**config.mk**
```make
export PLATFORM = ihp-sg13g2
export DESIGN_NAME = prng_byte_packer
export DESIGN_NICKNAME = d
export VERILOG_FILES = /design/src/rtl/prng_byte_packer.sv
export SDC_FILE = /design/constraint.sdc
export NUM_CORES = 1
export LEC_CHECK = 0
export BUFFER_PORTS_ARGS = -buffer_cell sg13g2_buf_2
export CAP_MARGIN = 40
export CORE_MARGIN = 20
export CORE_UTILIZATION = 57
export CTS_CLUSTER_SIZE = 5
export DETAILED_ROUTE_END_ITERATION = 12
export HOLD_SLACK_MARGIN = 0.03
export PLACE_DENSITY = 0.81
export SLEW_MARGIN = 20
export SYNTH_ARGS = -nofsm -noshare
export SYNTH_HDL_FRONTEND = slang
export SYNTH_SLANG_ARGS = --single-unit
```
**constraint.sdc**
```tcl
create_clock -name clk -period 1.17 [get_ports clk]
set_input_delay 0.234 -clock clk [delete_from_list [all_inputs] [get_ports clk]]
set_output_delay 0.234 -clock clk [all_outputs]
set_load 0.02 [all_outputs]
```
**src/rtl/prng_byte_packer.sv**
```systemverilog
// Packs a serial LFSR bit stream LSB-first into WIDTH-bit words and buffers
// them in a 2-entry in-order FIFO with a saturating overflow drop counter.
module prng_byte_packer #(
    parameter int unsigned WIDTH = 8
) (
    input  logic             clk,
    input  logic             _rst,
    input  logic             bit_in,
    input  logic             bit_en,
    input  logic             sync_clr,
    output logic [WIDTH-1:0] data_out,
    output logic             data_valid,
    input  logic             data_ready,
    output logic [1:0]       fifo_cnt,
    output logic [7:0]       drop_cnt
);

    localparam int unsigned IW = (WIDTH > 1) ? $clog2(WIDTH) : 1;
    localparam logic [IW-1:0] LAST_IDX = IW'(WIDTH - 1);

    logic [IW-1:0]    bit_idx_q, bit_idx_d;
    logic [WIDTH-1:0] partial_q, partial_d;
    logic [WIDTH-1:0] head_q, head_d;
    logic [WIDTH-1:0] tail_q, tail_d;
    logic [1:0]       cnt_q, cnt_d;
    logic [7:0]       drop_q, drop_d;

    logic [WIDTH-1:0] word;
    logic             push;
    logic             pop;

    always_comb begin
        word      = partial_q;
        word[bit_idx_q] = bit_in;
        push      = bit_en && (bit_idx_q == LAST_IDX);
        pop       = (cnt_q != 2'd0) && data_ready;

        bit_idx_d = bit_idx_q;
        partial_d = partial_q;
        head_d    = head_q;
        tail_d    = tail_q;
        cnt_d     = cnt_q;
        drop_d    = drop_q;

        if (bit_en) begin
            if (push) begin
                bit_idx_d = '0;
                partial_d = '0;
            end else begin
                bit_idx_d = bit_idx_q + 1'b1;
                partial_d = word;
            end
        end

        // Empty slots are kept at zero so data_out reads 0 with no valid word.
        unique case (cnt_q)
            2'd0: begin
                if (push) begin
                    head_d = word;
                    cnt_d  = 2'd1;
                end
            end
            2'd1: begin
                if (push && pop) begin
                    head_d = word;
                end else if (push) begin
                    tail_d = word;
                    cnt_d  = 2'd2;
                end else if (pop) begin
                    head_d = '0;
                    cnt_d  = 2'd0;
                end
            end
            default: begin
                if (push && pop) begin
                    head_d = tail_q;
                    tail_d = word;
                end else if (push) begin
                    if (drop_q != 8'hFF) drop_d = drop_q + 8'd1;
                end else if (pop) begin
                    head_d = tail_q;
                    tail_d = '0;
                    cnt_d  = 2'd1;
                end
            end
        endcase

        if (sync_clr) begin
            bit_idx_d = '0;
            partial_d = '0;
            head_d    = '0;
            tail_d    = '0;
            cnt_d     = 2'd0;
            drop_d    = '0;
        end
    end

    always_ff @(posedge clk or negedge _rst) begin
        if (!_rst) begin
            bit_idx_q <= '0;
            partial_q <= '0;
            head_q    <= '0;
            tail_q    <= '0;
            cnt_q     <= 2'd0;
            drop_q    <= '0;
        end else begin
            bit_idx_q <= bit_idx_d;
            partial_q <= partial_d;
            head_q    <= head_d;
            tail_q    <= tail_d;
            cnt_q     <= cnt_d;
            drop_q    <= drop_d;
        end
    end

    assign data_out   = head_q;
    assign data_valid = (cnt_q != 2'd0);
    assign fifo_cnt   = cnt_q;
    assign drop_cnt   = drop_q;

endmodule

```
==> metrics <==
status=finished clean; vias per cell=6.277; Cell Area, Placed=0.003709 mm²; Netlist cell types=29; CP Launch Type=flip-flop; clk sink count=37; core area=0.005447 mm²; Max Clock Skew=0.003949 ns; Starting Density=60.96%; Area Overhead vs Synth=18.03%; post-synthesis xor/xnor area fraction=3.498%; Worst slew margin=89.15%; worst hold-check path type=input pin to async pin; Tmin final=1.130 ns; ratio of cells with drive above 1 in the final layout=23.97%; max-cap violations=0; Synth Register Bits=37; HPWL after detailed placement=4520 µm; Post-Syn Area=0.003320 mm²; site row count=19; Synth Flop Type=dfrbpq_1; register area=0.001818 mm²; Port Buffers=24; Critical Path Fanout Max=5; Syn Nets=193; post-synthesis compound-gate area fraction=13.21%; clk buf depth=2; initial antenna violation count=0; max-fanout violation count=0; Nets=247; via count=1519; largest net degree at the start of global routing=9; Final Max Slew Viols=0; Synth top area share=54.60%; Die ar.=0.01353 mm²; Die Y=116.3 µm; ant diodes=0; sequential area share after synthesis=54.60%; GRT overflow=0; crit path DAT=1.23 ns; cells after synthesis=187; Detail Route Antenna Nets=0; post-synth top area cell=dfrbpq_1; residual DRC count=0; critical path class=flip-flop to flip-flop; Avg Cell Area, Syn=17.76 µm²; clock-pin slew on the worst setup and hold paths=0.04 ns; final worst-path cycle share=96.59%; drt first pass iters=4; Final Hold Vio Count=0; clock root cell=buf_4; Synthesis Warnings=1; cells taking the most area after synthesis=dfrbpq_1 55%, a22oi_1 5.2%, mux2_1 4.9%, inv_1 4.4%, nor2_1 4.4%; Clock Latency Late Sink=0.22 ns; die width=116.3 µm; Max rail drop VDD=2.671 mV; Detailed Route WL=5891 µm; main combinational cell family by area after synthesis=simple AND/OR/NAND/NOR gates; Fillers=257; IO Count=25; power per cell area=638.9 mW/mm²; endpoint type of the worst setup path=flip-flop; count leader, synth=dfrbpq_1; CTS Buf Count=9; drt initial violations=56; H-tree depth=3; Simple-Gate Fraction of Synth Area=17.05%; Finished Cell Area=0.003919 mm²; Worst EP required=1.27 ns; Final setup viols=0; Well Taps=0; mux share of post-synthesis cell area=4.919%; GRT Overall Usage=6.219%; Layout Utilization=71.95%; CTS tree=built; first-pass GRT wire length=9381 µm; Final Wtd Congestion=0.5189; synth cell count leaders=37 x dfrbpq_1, 27 x inv_1, 20 x nor2_1; max frequency=884.9 MHz; LEAKAGE=115.5 nW; Slew @ Worst Pin=0.2720 ns; number of global-route vias before repair=1503; R2R cell count=6; drt wl/cell=24.34 µm; multi-input logic area=0.001299 mm²
routing by layer:
layer | vias up | routed length, µm | GRT usage (%)
Metal1 | 794 | - | -
Metal2 | 694 | 3283 | 16.38
Metal3 | 31 | 2506 | 9.375
Metal4 | 0 | 100 | 0
Metal5 | - | 0 | 0
layout make-up:
cell class / instances / area share, %
clock buffers: 9 / 3.333
clock inverters: 3 / 0.4167
inverters: 27 / 3.750
multi-input cells: 116 / 33.15
flip-flops and latches: 37 / 46.39
repair buffers: 50 / 12.96
cells in the final DEF, fill, tap and decap left out, drive strengths merged, types with 2 or more instances in the layout:
cell type and n:
inv 30, mux2 9, nor2 21, nor3 15
or2 2, nand4 2, buf 59, a22oi 16
a21oi 15, nor4 3, nand3 7, nand2 4
dfrbpq 37, a221oi 8, xnor2 7
cell families after synthesis:
kind of cell,Yosys count
AO/OA/AOI/OAI,40
XOR/XNOR,8
buffers and inverters,34
flip-flops,37
multiplexers,9
AND/OR/NAND/NOR,59
sequential cells by signal (all words and copies together), names as in the netlist:
| register | cells |
|---|---|
| partial_q | 8 |
| fifo_cnt | 2 |
| drop_cnt | 8 |
| tail_q | 8 |
| bit_idx_q | 3 |
| data_out | 8 |
per-stage QoR:
step                hold WS, ns  std cells  setup WS, ns  power, W  TNS [ns]
finish                   0.2664        242       0.03991  0.002504         0
global route             0.2472        242      -0.02705  0.002588  -0.05713
CTS                      0.2612        237       0.01400  0.002515         0
detailed placement       0.2670        225      -0.02531  0.001951  -0.03524
global placement         0.2634        225       0.05200  0.001943         0
floorplan                0.2534        187       0.02140  0.001866         0
power by group:
group          switching (W)  internal (W)
Clock               0.000279      0.000289
Sequential         0.0000133       0.00175
Combinational       0.000102     0.0000742
Total               0.000394       0.00211
timing repair:
item                       in CTS  in global routing
setup buffers                   0                  5
gates resized for setup         1                  5
hold buffers                    0                  0
gates cloned                    0                  0
setup endpoints to repair       1                 11
pin swaps                       0                  5
worst max-delay path, cell delays in order (launching register included):
cell      delay [ns]
dfrbpq_1        0.23
nand4_1         0.15
buf_4           0.12
nor4_2          0.24
nand2_2         0.10
nor3_1          0.11
nor3_1          0.06
path summary, 6_finish.rpt:
kind	start	end	slack (ns)
max	drop_cnt[0]	drop_cnt[6]	0.04
min	_rst	drop_cnt[6]	0.27
max reg2reg	drop_cnt[0]	drop_cnt[6]	0.04
min reg2reg	partial_q[7]	partial_q[7]	0.28
max in group asynchronous	_rst	fifo_cnt[1]	0.61
min in group clk	partial_q[7]	partial_q[7]	0.28
No activity file was read; power rests on OpenSTA's default activity.
